### src/rtl/pixel_write_queue.sv
`default_nettype none
// ---------------------------------------------------------------------------
// pixel_write_queue : clips drawer pixel writes to the screen, reduces colour
//                     depth and replays them to the VGA adapter via ready/plot.
// Revision 1.0
// ---------------------------------------------------------------------------
module pixel_write_queue #(
  parameter int DEPTH    = 16,
  parameter int ADDR_W   = 4,
  parameter int X_MAX    = 160,
  parameter int Y_MAX    = 120,
  parameter int COLOUR_W = 9
) (
  input  logic                clk,
  input  logic                reset,
  input  logic                draw_enable,
  input  logic [7:0]          x_in,
  input  logic [7:0]          y_in,
  input  logic [23:0]         rgb_in,
  input  logic                out_ready,
  output logic                plot,
  output logic [7:0]          x_out,
  output logic [7:0]          y_out,
  output logic [COLOUR_W-1:0] colour_out,
  output logic [ADDR_W:0]     fifo_level,
  output logic                overflow,
  output logic [15:0]         clip_count,
  input  logic                clear_flags
);

  localparam int              C          = COLOUR_W / 3;
  localparam int              ENTRY_W    = 16 + COLOUR_W;
  localparam logic [ADDR_W:0] FULL_LEVEL = (ADDR_W+1)'(DEPTH);
  localparam logic [ADDR_W:0] TWO        = (ADDR_W+1)'(2);

  typedef enum logic {EMPTY = 1'b0, PRESENT = 1'b1} state_t;

  state_t              state, state_next;
  logic [ENTRY_W-1:0]  mem [DEPTH];
  logic [ADDR_W-1:0]   rd_ptr, wr_ptr;
  logic [ADDR_W:0]     level;
  logic                legal, pop, push_ok, clip_ev, ovf_ev, mem_empty;
  logic                load_new, load_head, mem_wr;
  logic [ENTRY_W-1:0]  new_entry, head_entry;
  logic                unused_rgb;

  assign legal      = ({1'b0, x_in} < 9'(X_MAX)) && ({1'b0, y_in} < 9'(Y_MAX));
  assign plot       = (state == PRESENT);
  assign pop        = plot & out_ready;
  assign push_ok    = draw_enable & legal & ((level != FULL_LEVEL) | pop);
  assign clip_ev    = draw_enable & ~legal;
  assign ovf_ev     = draw_enable & legal & ~push_ok;
  // The presented pixel lives in the output registers, so memory holds level-1 entries.
  assign mem_empty  = (level < TWO);
  assign new_entry  = {x_in, y_in, rgb_in[23 -: C], rgb_in[15 -: C], rgb_in[7 -: C]};
  assign head_entry = mem[rd_ptr];
  assign fifo_level = level;
  assign unused_rgb = ^rgb_in;

  always_comb begin
    state_next = state;
    load_new   = 1'b0;
    load_head  = 1'b0;
    mem_wr     = 1'b0;
    case (state)
      EMPTY: begin
        if (push_ok) begin
          state_next = PRESENT;
          load_new   = 1'b1;
        end
      end
      PRESENT: begin
        if (pop) begin
          if (!mem_empty) begin
            load_head = 1'b1;
            mem_wr    = push_ok;
          end else if (push_ok) begin
            load_new = 1'b1;
          end else begin
            state_next = EMPTY;
          end
        end else begin
          mem_wr = push_ok;
        end
      end
      default: state_next = EMPTY;
    endcase
  end

  always_ff @(posedge clk or posedge reset) begin
    if (reset) begin
      state      <= EMPTY;
      x_out      <= '0;
      y_out      <= '0;
      colour_out <= '0;
      rd_ptr     <= '0;
      wr_ptr     <= '0;
      level      <= '0;
      overflow   <= 1'b0;
      clip_count <= '0;
    end else begin
      state <= state_next;
      if (load_new)
        {x_out, y_out, colour_out} <= new_entry;
      else if (load_head)
        {x_out, y_out, colour_out} <= head_entry;
      if (load_head)
        rd_ptr <= rd_ptr + 1'b1;
      if (mem_wr)
        wr_ptr <= wr_ptr + 1'b1;
      if (push_ok && !pop)
        level <= level + 1'b1;
      else if (pop && !push_ok)
        level <= level - 1'b1;
      // A same-cycle event takes priority over clear_flags.
      if (ovf_ev)
        overflow <= 1'b1;
      else if (clear_flags)
        overflow <= 1'b0;
      if (clip_ev) begin
        if (clear_flags)
          clip_count <= 16'd1;
        else if (clip_count != 16'hFFFF)
          clip_count <= clip_count + 16'd1;
      end else if (clear_flags) begin
        clip_count <= '0;
      end
    end
  end

  always_ff @(posedge clk) begin
    if (mem_wr)
      mem[wr_ptr] <= new_entry;
  end

endmodule
`default_nettype wire
### config.mk
export PLATFORM = ihp-sg13g2
export DESIGN_NAME = pixel_write_queue
export DESIGN_NICKNAME = d
export VERILOG_FILES = /design/src/rtl/pixel_write_queue.sv
export SDC_FILE = /design/constraint.sdc
export NUM_CORES = 1
export LEC_CHECK = 0
export BUFFER_PORTS_ARGS = -buffer_cell sg13g2_buf_2
export CORE_ASPECT_RATIO = 0.9
export CORE_MARGIN = 25
export CORE_UTILIZATION = 60
export DETAILED_ROUTE_END_ITERATION = 10
export HOLD_SLACK_MARGIN = 0.1
export PLACE_DENSITY = 0.81
export SLEW_MARGIN = 20
export SYNTH_ARGS = -nofsm -noshare
export SYNTH_HDL_FRONTEND = slang
export SYNTH_SLANG_ARGS = --single-unit
### constraint.sdc
create_clock -name clk -period 1.6 [get_ports clk]
set_input_delay 0.08 -clock clk [delete_from_list [all_inputs] [get_ports clk]]
set_output_delay 0.08 -clock clk [all_outputs]
set_load 0.01 [all_outputs]
==> qor.txt, run 1 <==
min Tclk post-route = 1550 ps
final worst slack = 49.4 ps
Post-synth top flop = dfrbpq_1
Min Hold Slack = 228 ps
RSZ-0062 raised after global routing = yes
Hold Fails Final Rpt = 0
failing checks = max-fanout violations
final net count = 2183
max-fanout violation count = 1
Wirelength per Cell = 34.3 um
final setup violation count = 0
largest net degree at the start of global routing = 17
finished layout cell area = 47200 sq um
gr ovfl total = 0
area delta synth->final = 20.6%
Final Cycle Share = 0.969
post-synthesis register bit count = 456
die width = 319 um
largest family of logic cells by synthesized area = multiplexers
htree depth = 4
Seq/Total Area, Yosys = 0.571
Syn. warnings = 1
top post-synthesis cells by area = dfrbpq_1 (57%), mux2_1 (18%), mux4_1 (9.8%)
pre-CTS setup slack = -96.6 ps
antenna cells = 0
TritonRoute pass-1 iters = 4
mux cell area share after synthesis = 0.277
clk buf depth = 3
P_leak = 1460 nW
Compound-Gate Fraction of Synth Area = 0.0241
# Taps = 0
Slew @ Worst Pin = 369 ps
later-pin clock latency in the skew report = 390 ps
pwr dens = 835 nW/um^2
Detailed Place HPWL = 52900 um
xor/xnor share of the synthesized area = 0.00520
initial core utilization = 0.612
Largest stage delay, worst path = 340 ps
Util after Layout = 0.738
Synth cell types = 33
Hold Crit Class = primary input to asynchronous set/reset pin
VDD IR-drop max = 16300 uV
relative slew slack = 0.853
drt drc = 0
filler instances = 2322
Worst Path Max Fanout = 8
Final GP Congestion = 0.514
slowest CP cell = dlygate4sd3_1
vias in the first global route = 14400
Fmax = 645 MHz
Reg clk slew, reported paths = 20 ps
Syn Area/Cell = 26.3 sq um
number of buffers created by CTS = 74
share of cells above drive strength 1 = 0.130
Synth top area share = 0.571
I/O Pins = 93
CTS tree = done
CP cell instances = dlygate4sd3_1 -> buf_2 -> nor2b_1 -> nand3_1 -> a21oi_2 -> buf_2 -> nand4_1 -> buf_4 -> buf_4 -> mux2_1
number of I/O port buffers = 77
DRT antenna net count = 0
clk sinks = 456
WL final = 73600 um
Std-Cell Rows = 63
Core ar. = 63900 sq um
final slew viol count = 0
Synth area leader = dfrbpq_1
outcome = finished with violations
Critical Path Start Type = primary input
via count = 13400
total track usage = 0.102
Die Ht = 292 um
Setup crit end kind = register
Clock Tree Root = buf_8
crit path DAT = 1820 ps
critical path class = primary input to register
worst-case clock skew = 8.07 ps
Detailed Route Iter0 Violations = 792
Max Cap Viol = 0
first-pass GRT wire length = 111000 um
Synth Instances = 1486
simple-gate portion of the synthesized area = 0.0583
initial antenna violation count = 0
via/cell ratio = 6.27
Synth Cell Area = 39100 sq um
Post-Place Cell Area = 42900 sq um
required time worst endpoint = 1870 ps
die area = 93200 sq um
[per-stage QoR]
stage / instances / setup TNS [ps] / power [W]
floorplan: 1885 / 0 / 0.0262
global placement: 2026 / -112 / 0.0282
global route: 2143 / -136 / 0.0405
detailed placement: 2026 / -5620 / 0.0285
finish: 2143 / 0 / 0.0394
CTS: 2136 / 0 / 0.0393
[cells by family (layout without fill, tap and decap cells)]
family / Yosys count / count (layout)
xor+xnor: 14 / 14
other cells: 1 / 400
simple gates: 248 / 248
compound gates: 90 / 90
mux: 485 / 485
flops: 456 / 456
buf+inv: 192 / 450
[Yosys cell counts (all sizes together), types with 3 or more instances]
library cell  number
nand4             18
nor3              27
a21o              17
o21ai             17
nor4               3
a21oi             26
mux2             384
and3               5
nand2b            21
and2              31
or3                6
buf              179
nor2              19
inv               13
and4               6
dfrbpq           456
nand2             38
mux4             101
nor2b              6
xnor2             13
nand3             65
a22oi             30
[report_power, final]
group	internal, W	switching [W]	total (W)
combinational	0.00511	0.00340	0.00851
sequential	0.0191	0.00101	0.0201
clock	0.00730	0.00350	0.0108
total	0.0315	0.00792	0.0394
[critical path: cells and delay by family]
kind / cells / cell delay, ps
mux: 1 / 150
compound gates: 1 / 160
simple gates: 3 / 520
buf+inv: 5 / 890
[cell usage in the layout (no fill, tap or decap), drive strengths merged]
cell type	netlist	final
nand3b	2	2
a22oi	30	30
dfrbpq	456	456
nor3	27	27
nand2	38	38
mux4	101	101
nand2b	21	21
xnor2	13	13
a21oi	26	26
buf	179	408
or3	6	6
mux2	384	384
a21o	17	17
o21ai	17	17
tiehi	1	400
inv	13	13
and3	5	5
and4	6	6
nand3	65	65
and2	31	31
nor4	3	3
nor2b	6	6
dlygate4sd3	0	29
xor2	1	1
nand4	18	18
nor2	19	19
or2	1	1
[state kept, by name (all words and copies together), names as in the netlist]
name / cells
wr_ptr: 4
colour_out: 9
fifo_level: 5
x_out: 8
mem: 400
y_out: 8
plot: 1
clip_count: 16
overflow: 1
rd_ptr: 4
[per-layer routing]
layer | GRT usage | up-vias | share of wire | wire, um
Metal5 | 0 | - | 0.00016 | 12
Metal4 | 0.00352 | 4 | 0.027 | 1980
Metal3 | 0.164 | 284 | 0.45 | 32800
Metal2 | 0.250 | 6362 | 0.53 | 38800
Metal1 | - | 6776 | - | -
[worst paths after layout]
path | from | to | slack [ps] | cells past startpoint
min in group clk | rgb_in[5] | mem[3][0]$_DFFE_PP_ | 260 | 3
min reg2reg | mem[7][16]$_DFFE_PP_ | mem[7][16]$_DFFE_PP_ | 270 | 1
max | draw_enable | mem[10][20]$_DFFE_PP_ | 50 | 10
max in group asynchronous | reset | y_out[6]$_DFFE_PP0P_ | 1050 | 4
min | reset | clip_count[0]$_DFFE_PP0P_ | 230 | 3
max reg2reg | fifo_level[1]$_DFFE_PP0P_ | mem[9][23]$_DFFE_PP_ | 60 | 8
[timing repair]
action                                 4_1_cts  5_1_grt
setup buffers                                0        7
setup endpoints to repair                    0      245
hold buffers                                29        0
endpoints found under the hold margin      283        0
resized for setup                            0       13
[layout make-up]
type	count	area, sq um	share of cell area
flip-flops and latches	456	22300	0.474
multi-input cells	837	14300	0.302
repair buffers	356	3950	0.0837
clock buffers	81	3650	0.0774
tie cells	400	2900	0.0615
inverters	13	70.8	0.00150
Note: power is estimated with default switching activity, not from simulation.
==> run 2: changes to the inputs <==
Settings changed: CORE_MARGIN 25 to 24, PLACE_DENSITY 0.81 to 0.82, SETUP_SLACK_MARGIN from default to 0.2.
==> qor.txt, run 2 (synthesis gave the netlist of run 1 again) <==
die width = 317 um (-0.63%)
final net count = 2247 (+2.9%)
Core ar. = 64000 sq um (+0.18%)
pwr dens = 818 nW/um^2 (-2.1%)
VDD IR-drop max = 20200 uV (+24%)
Max Cap Viol = 0 (unchanged)
clk sinks = 456 (unchanged)
initial antenna violation count = 0 (unchanged)
initial core utilization = 0.611 (-0.00109)
later-pin clock latency in the skew report = 410 ps (+20 ps)
# Taps = 0 (unchanged)
Final Cycle Share = 1.01 (+0.0406)
crit path DAT = 1880 ps (+60 ps)
Hold Crit Class = primary input to register
Detailed Route Iter0 Violations = 1118 (+41%)
first-pass GRT wire length = 117000 um (+5.2%)
WL final = 87600 um (+19%)
DRT antenna net count = 0 (unchanged)
critical path class = register to register
Largest register FFs = 400 (unchanged)
share of total power in combinational logic = 0.229 (+0.013)
Worst Setup SP = fifo_level[1]$_DFFE_PP0P_
overall power = 0.0405 W (+2.8%)
Die Ht = 290 um (-0.68%)
Metal4 routed WL = 4960 um (+150%)
number of I/O port buffers = 77 (unchanged)
Critical Path Start Type = register
Final GP Congestion = 0.504 (-2.0%)
area delta synth->final = 26.6%
antenna cells = 0 (unchanged)
failing checks = max-fanout violations, negative setup slack
Util after Layout = 0.773 (+0.0352)
Detailed Place HPWL = 52600 um (-0.67%)
final slew viol count = 0 (unchanged)
RSZ-0062 raised after global routing = yes
Sw Ratio = 0.212 (+0.0110)
die area = 92000 sq um (-1.3%)
vias in the first global route = 14900 (+3.3%)
outcome = finished with violations
hold wc startpoint = x_in[5]
final setup violation count = 1 (+1)
via/cell ratio = 6.79 (+8.3%)
Reg power frac = 0.500 (-0.010)
clk buf depth = 3 (unchanged)
I/O Pins = 93 (unchanged)
setup_tns = -15.5 ps (-15.5 ps)
Slew @ Worst Pin = 319 ps (-49.9 ps)
commonest non-fill, non-tap cell in the layout = dfrbpq_1
Reg with most FFs = mem
CTS tree = done
Metal3 Wirelength = 35900 um (+9.4%)
Std-Cell Rows = 63 (unchanged)
final worst slack = -15.5 ps (-64.9 ps)
Hold Fails Final Rpt = 0 (unchanged)
internal power = 0.0319 W (+1.4%)
Reg clk slew, reported paths = 30 ps (about the same)
gr ovfl total = 0 (unchanged)
relative slew slack = 0.873 (+0.0199)
number of buffers created by CTS = 74 (unchanged)
min Tclk post-route = 1620 ps (+64.9 ps)
TritonRoute pass-1 iters = 5 (+1)
share of cells above drive strength 1 = 0.151 (+0.0212)
worst r2r src = fifo_level[1]$_DFFE_PP0P_
P_leak = 1400 nW (-3.5%)
Setup crit end kind = register
wire length on Metal2 = 46700 um (+20%)
max-fanout violation count = 1 (unchanged)
via count = 15000 (+12%)
Clock power frac = 0.271 (-0.003)
Wirelength per Cell = 39.7 um (+16%)
total track usage = 0.109 (+0.00643)
Clock Tree Root = buf_8
top flop regs = mem: 400 flops, clip_count: 16 flops, colour_out: 9 flops
required time worst endpoint = 1860 ps (about the same)
Worst Path Max Fanout = 6 (-2)
largest net degree at the start of global routing = 17 (unchanged)
switching power = 0.00858 W (+8.4%)
drt drc = 0 (unchanged)
commonest non-fill, non-tap cells in the layout = dfrbpq_1 (449), tiehi (400), mux2_1 (384)
htree depth = 4 (unchanged)
worst-case clock skew = 25.1 ps (+17.1 ps)
Fmax = 619 MHz (-4.0%)
-- run 2: cell type report --
cell class              instances  area [sq um]
repair buffers                420          6240
multi-input cells             837         14300
clock buffers                  81          3650
inverters                      13          72.6
tie cells                     400          2900
fillers                      2005         14500
flip-flops and latches        456         22400
-- run 2: critical path: stages, from the launching register on --
cell,delay (ps)
dfrbpq_2,200
nor4_2,200
nand2b_2,170
a21oi_2,160
buf_2,150
nand3_1,70
buf_4,120
buf_16,80
buf_1,110
mux2_1,220
-- run 2: final timing paths --
| path | endpoint | slack (ps) | depth (start not counted) |
|---|---|---|---|
| max | mem[5][13]$_DFFE_PP_ | -20 | 9 |
| min | overflow$_DFFE_PP0P_ | 190 | 6 |
| max reg2reg | mem[5][13]$_DFFE_PP_ | -20 | 9 |
| min reg2reg | mem[4][16]$_DFFE_PP_ | 280 | 1 |
| max in group asynchronous | colour_out[1]$_DFFE_PP0P_ | 620 | 5 |
| min in group asynchronous | y_out[1]$_DFFE_PP0P_ | 440 | 3 |
-- run 2: power by group through the flow --
stage | Sequential (W) | Combinational [W] | Clock [W]
finish | 0.0202 | 0.00929 | 0.0110
global placement | 0.0201 | 0.00814 | 0
detailed placement | 0.0202 | 0.00829 | 0
CTS | 0.0201 | 0.00861 | 0.0108
floorplan | 0.0198 | 0.00645 | 0
global route | 0.0204 | 0.00975 | 0.0114
-- run 2: timing repair --
action	CTS	global route
pin swaps	6	21
gates resized for setup	87	98
hold buffers	33	0
setup endpoints to repair	412	392
endpoints found under the hold margin	246	0
setup buffers	25	44
-- run 2: routing by layer --
metal,share of wire,GRT usage
Metal5,0.00047,0
Metal4,0.057,0.00513
Metal3,0.41,0.168
Metal2,0.53,0.273
-- run 2: metrics by stage --
| stage | hold slack, ps | setup WS (ps) | instances | instance area, sq um |
|---|---|---|---|---|
| floorplan | 253 | 235 | 1885 | 42000 |
| detailed placement | 265 | 37.0 | 2024 | 43000 |
| global placement | 255 | 73.1 | 2024 | 43000 |
| finish | 194 | -15.5 | 2207 | 49500 |
| global route | 143 | -94.9 | 2207 | 49500 |
| CTS | 150 | 159 | 2163 | 48100 |
==> run 3: changes to the inputs <==
Settings changed: GPL_TIMING_DRIVEN from default to 0, SLEW_MARGIN 20 to default.
==> qor.txt, run 3 (synthesis gave the netlist of run 1 again) <==
number of I/O port buffers = 51 (-34%)
clk buf depth = 3 (unchanged)
Critical Path Start Type = register
critical path buffer and inverter count = 5 (+1)
die area = 92000 sq um (unchanged)
Reg with most FFs = mem
initial antenna violation count = 0 (unchanged)
Max Cap Viol = 0 (unchanged)
final net count = 2362 (+5.1%)
finished layout cell area = 53700 sq um (+8.6%)
Wirelength per Cell = 52.9 um (+33%)
htree depth = 4 (unchanged)
Hold Path Depth = 3 (-3)
max-fanout violation count = 1 (unchanged)
slowest CP cell = buf_2
critical path class = register to register
Core ar. = 64000 sq um (unchanged)
final slew viol count = 0 (unchanged)
Util after Layout = 0.840 (+0.0663)
Final Non-Filler Cells = 2322 (+5.2%)
Die Ht = 290 um (unchanged)
area delta synth->final = 37.4%
setup_tns = -30600 ps (-30590 ps)
filler instances = 1529 (-24%)
Post-Place Cell Area = 43300 sq um (+0.86%)
share of cells above drive strength 1 = 0.192 (+0.0408)
top flop regs = mem: 400 flops, clip_count: 16 flops, colour_out: 9 flops
P_leak = 1290 nW (-8.5%)
cell family with most CP delay = buffers and inverters
RSZ-0062 raised after global routing = yes
min Tclk post-route = 1850 ps (+233 ps)
initial core utilization = 0.611 (unchanged)
Detailed Route Iter0 Violations = 1894 (+69%)
commonest non-fill, non-tap cell in the layout = dfrbpq_1
crit path DAT = 2110 ps (+230 ps)
drt drc = 0 (unchanged)
relative slew slack = 0.841 (-0.0317)
Std-Cell Rows = 63 (unchanged)
CP cell instances = buf_1 -> buf_2 -> buf_2 -> nand2_2 -> buf_8 -> buf_1 -> o21ai_1 -> or3_1 -> nand3_1
die width = 317 um (unchanged)
Final GP Congestion = 0.496 (-1.7%)
first-pass GRT wire length = 153000 um (+30%)
vias in the first global route = 16400 (+10%)
worst-case clock skew = 15.8 ps (-9.35 ps)
Final Cycle Share = 1.16 (+0.146)
VDD IR-drop max = 17500 uV (-13%)
required time worst endpoint = 1860 ps (about the same)
total track usage = 0.151 (+0.0419)
commonest non-fill, non-tap cells in the layout = dfrbpq_1 (452), tiehi (400), mux2_1 (384)
antenna cells = 0 (unchanged)
Largest register FFs = 400 (unchanged)
Fmax = 541 MHz (-13%)
Setup crit end kind = register
pre-CTS setup slack = -816 ps (-853 ps)
pwr dens = 801 nW/um^2 (-2.0%)
gr ovfl total = 0 (unchanged)
WL final = 123000 um (+40%)
r2r worst-path depth = 9 (unchanged)
failing checks = max-fanout violations, negative setup slack
I/O Pins = 93 (unchanged)
DRT antenna net count = 0 (unchanged)
# Taps = 0 (unchanged)
final worst slack = -248 ps (-233 ps)
TritonRoute pass-1 iters = 5 (unchanged)
clk sinks = 456 (unchanged)
Slew @ Worst Pin = 398 ps (+79.4 ps)
largest net degree at the start of global routing = 17 (unchanged)
Cell Count Post-Placement = 2056 (+1.6%)
Largest stage delay, worst path = 270 ps (+50 ps)
Hold Crit Class = primary input to register
Worst Path Max Fanout = 8 (+2)
Clock Tree Root = buf_8
cell depth of the worst setup path = 9 (unchanged)
Reg clk slew, reported paths = 30 ps (about the same)
Detailed Place HPWL = 65000 um (+24%)
outcome = finished with violations
number of buffers created by CTS = 74 (unchanged)
later-pin clock latency in the skew report = 410 ps (about the same)
CTS tree = done
Hold Fails Final Rpt = 0 (unchanged)
via/cell ratio = 7.54 (+11%)
via count = 17500 (+17%)
final setup violation count = 389 (+388)
run 3: cell types whose count changed in the layout (fill, tap and decap cells not counted), moves of 2 or more:
cell / before / now
nand2_2: 2 / 7
buf_8: 55 / 122
buf_2: 110 / 98
dfrbpq_2: 7 / 4
buf_4: 24 / 18
dlygate4sd3_1: 33 / 41
nor2_1: 17 / 15
dfrbpq_1: 449 / 452
buf_1: 156 / 154
nand2_1: 36 / 31
nor2_2: 2 / 4
buf_16: 123 / 183
run 3: stage by stage:
stage | power [W] | hold WS (ps)
2_1_floorplan | 0.0262 | 253
3_3_place_gp | 0.0284 | 263
3_5_place_dp | 0.0290 | 266
4_1_cts | 0.0410 | 101
5_1_grt | 0.0437 | 116
6_report | 0.0431 | 134
run 3: final timing paths:
check                                                 end             startpoint  slack (ps)
worst max-delay path                 x_out[6]$_DFFE_PP0P_  rd_ptr[2]$_DFFE_PP0P_        -250
worst min register to register      mem[14][16]$_DFFE_PP_  mem[14][16]$_DFFE_PP_         280
worst min-delay path                 mem[1][24]$_DFFE_PP_                x_in[7]         130
max in group asynchronous       clip_count[0]$_DFFE_PP0P_                  reset         370
min in group asynchronous            y_out[5]$_DFFE_PP0P_                  reset         240
worst max register to register       x_out[6]$_DFFE_PP0P_  rd_ptr[2]$_DFFE_PP0P_        -250
run 3: repair_timing:
action | in CTS | in global routing
setup buffers | 98 | 46
endpoints found under the hold margin | 191 | 11
hold buffers | 37 | 5
gates resized for setup | 421 | 94
pin swaps | 41 | 19
setup endpoints to repair | 434 | 441
run 3: area by class of cell:
cell class	instances	area, sq um	area share
tie cells	400	2900	0.0540
flip-flops and latches	456	22300	0.416
plain buffers	179	3350	0.0624
inverters	13	70.8	0.00132
clock buffers	81	3650	0.0680
repair buffers	356	7110	0.132
multi-input cells	837	14300	0.266
run 3: power breakdown:
part	switching, W	internal (W)	total, W
Clock	0.00392	0.00731	0.0112
Sequential	0.00132	0.0191	0.0204
Combinational	0.00513	0.00630	0.0114
Total	0.0104	0.0327	0.0431
run 3: metal layers:
metal,vias up,track usage,routed length [um]
Metal5,-,0,991
Metal4,63,0.0231,15500
Metal3,1577,0.224,48100
Metal2,8728,0.373,58300
Metal1,7149,-,-
run 3: worst register-to-register path, delay by kind of cell, from the launching register on:
kind,cells,stage delay (ps)
flip-flops,1,180
AO/OA/AOI/OAI,1,180
buffers and inverters,5,940
AND/OR/NAND/NOR,3,400
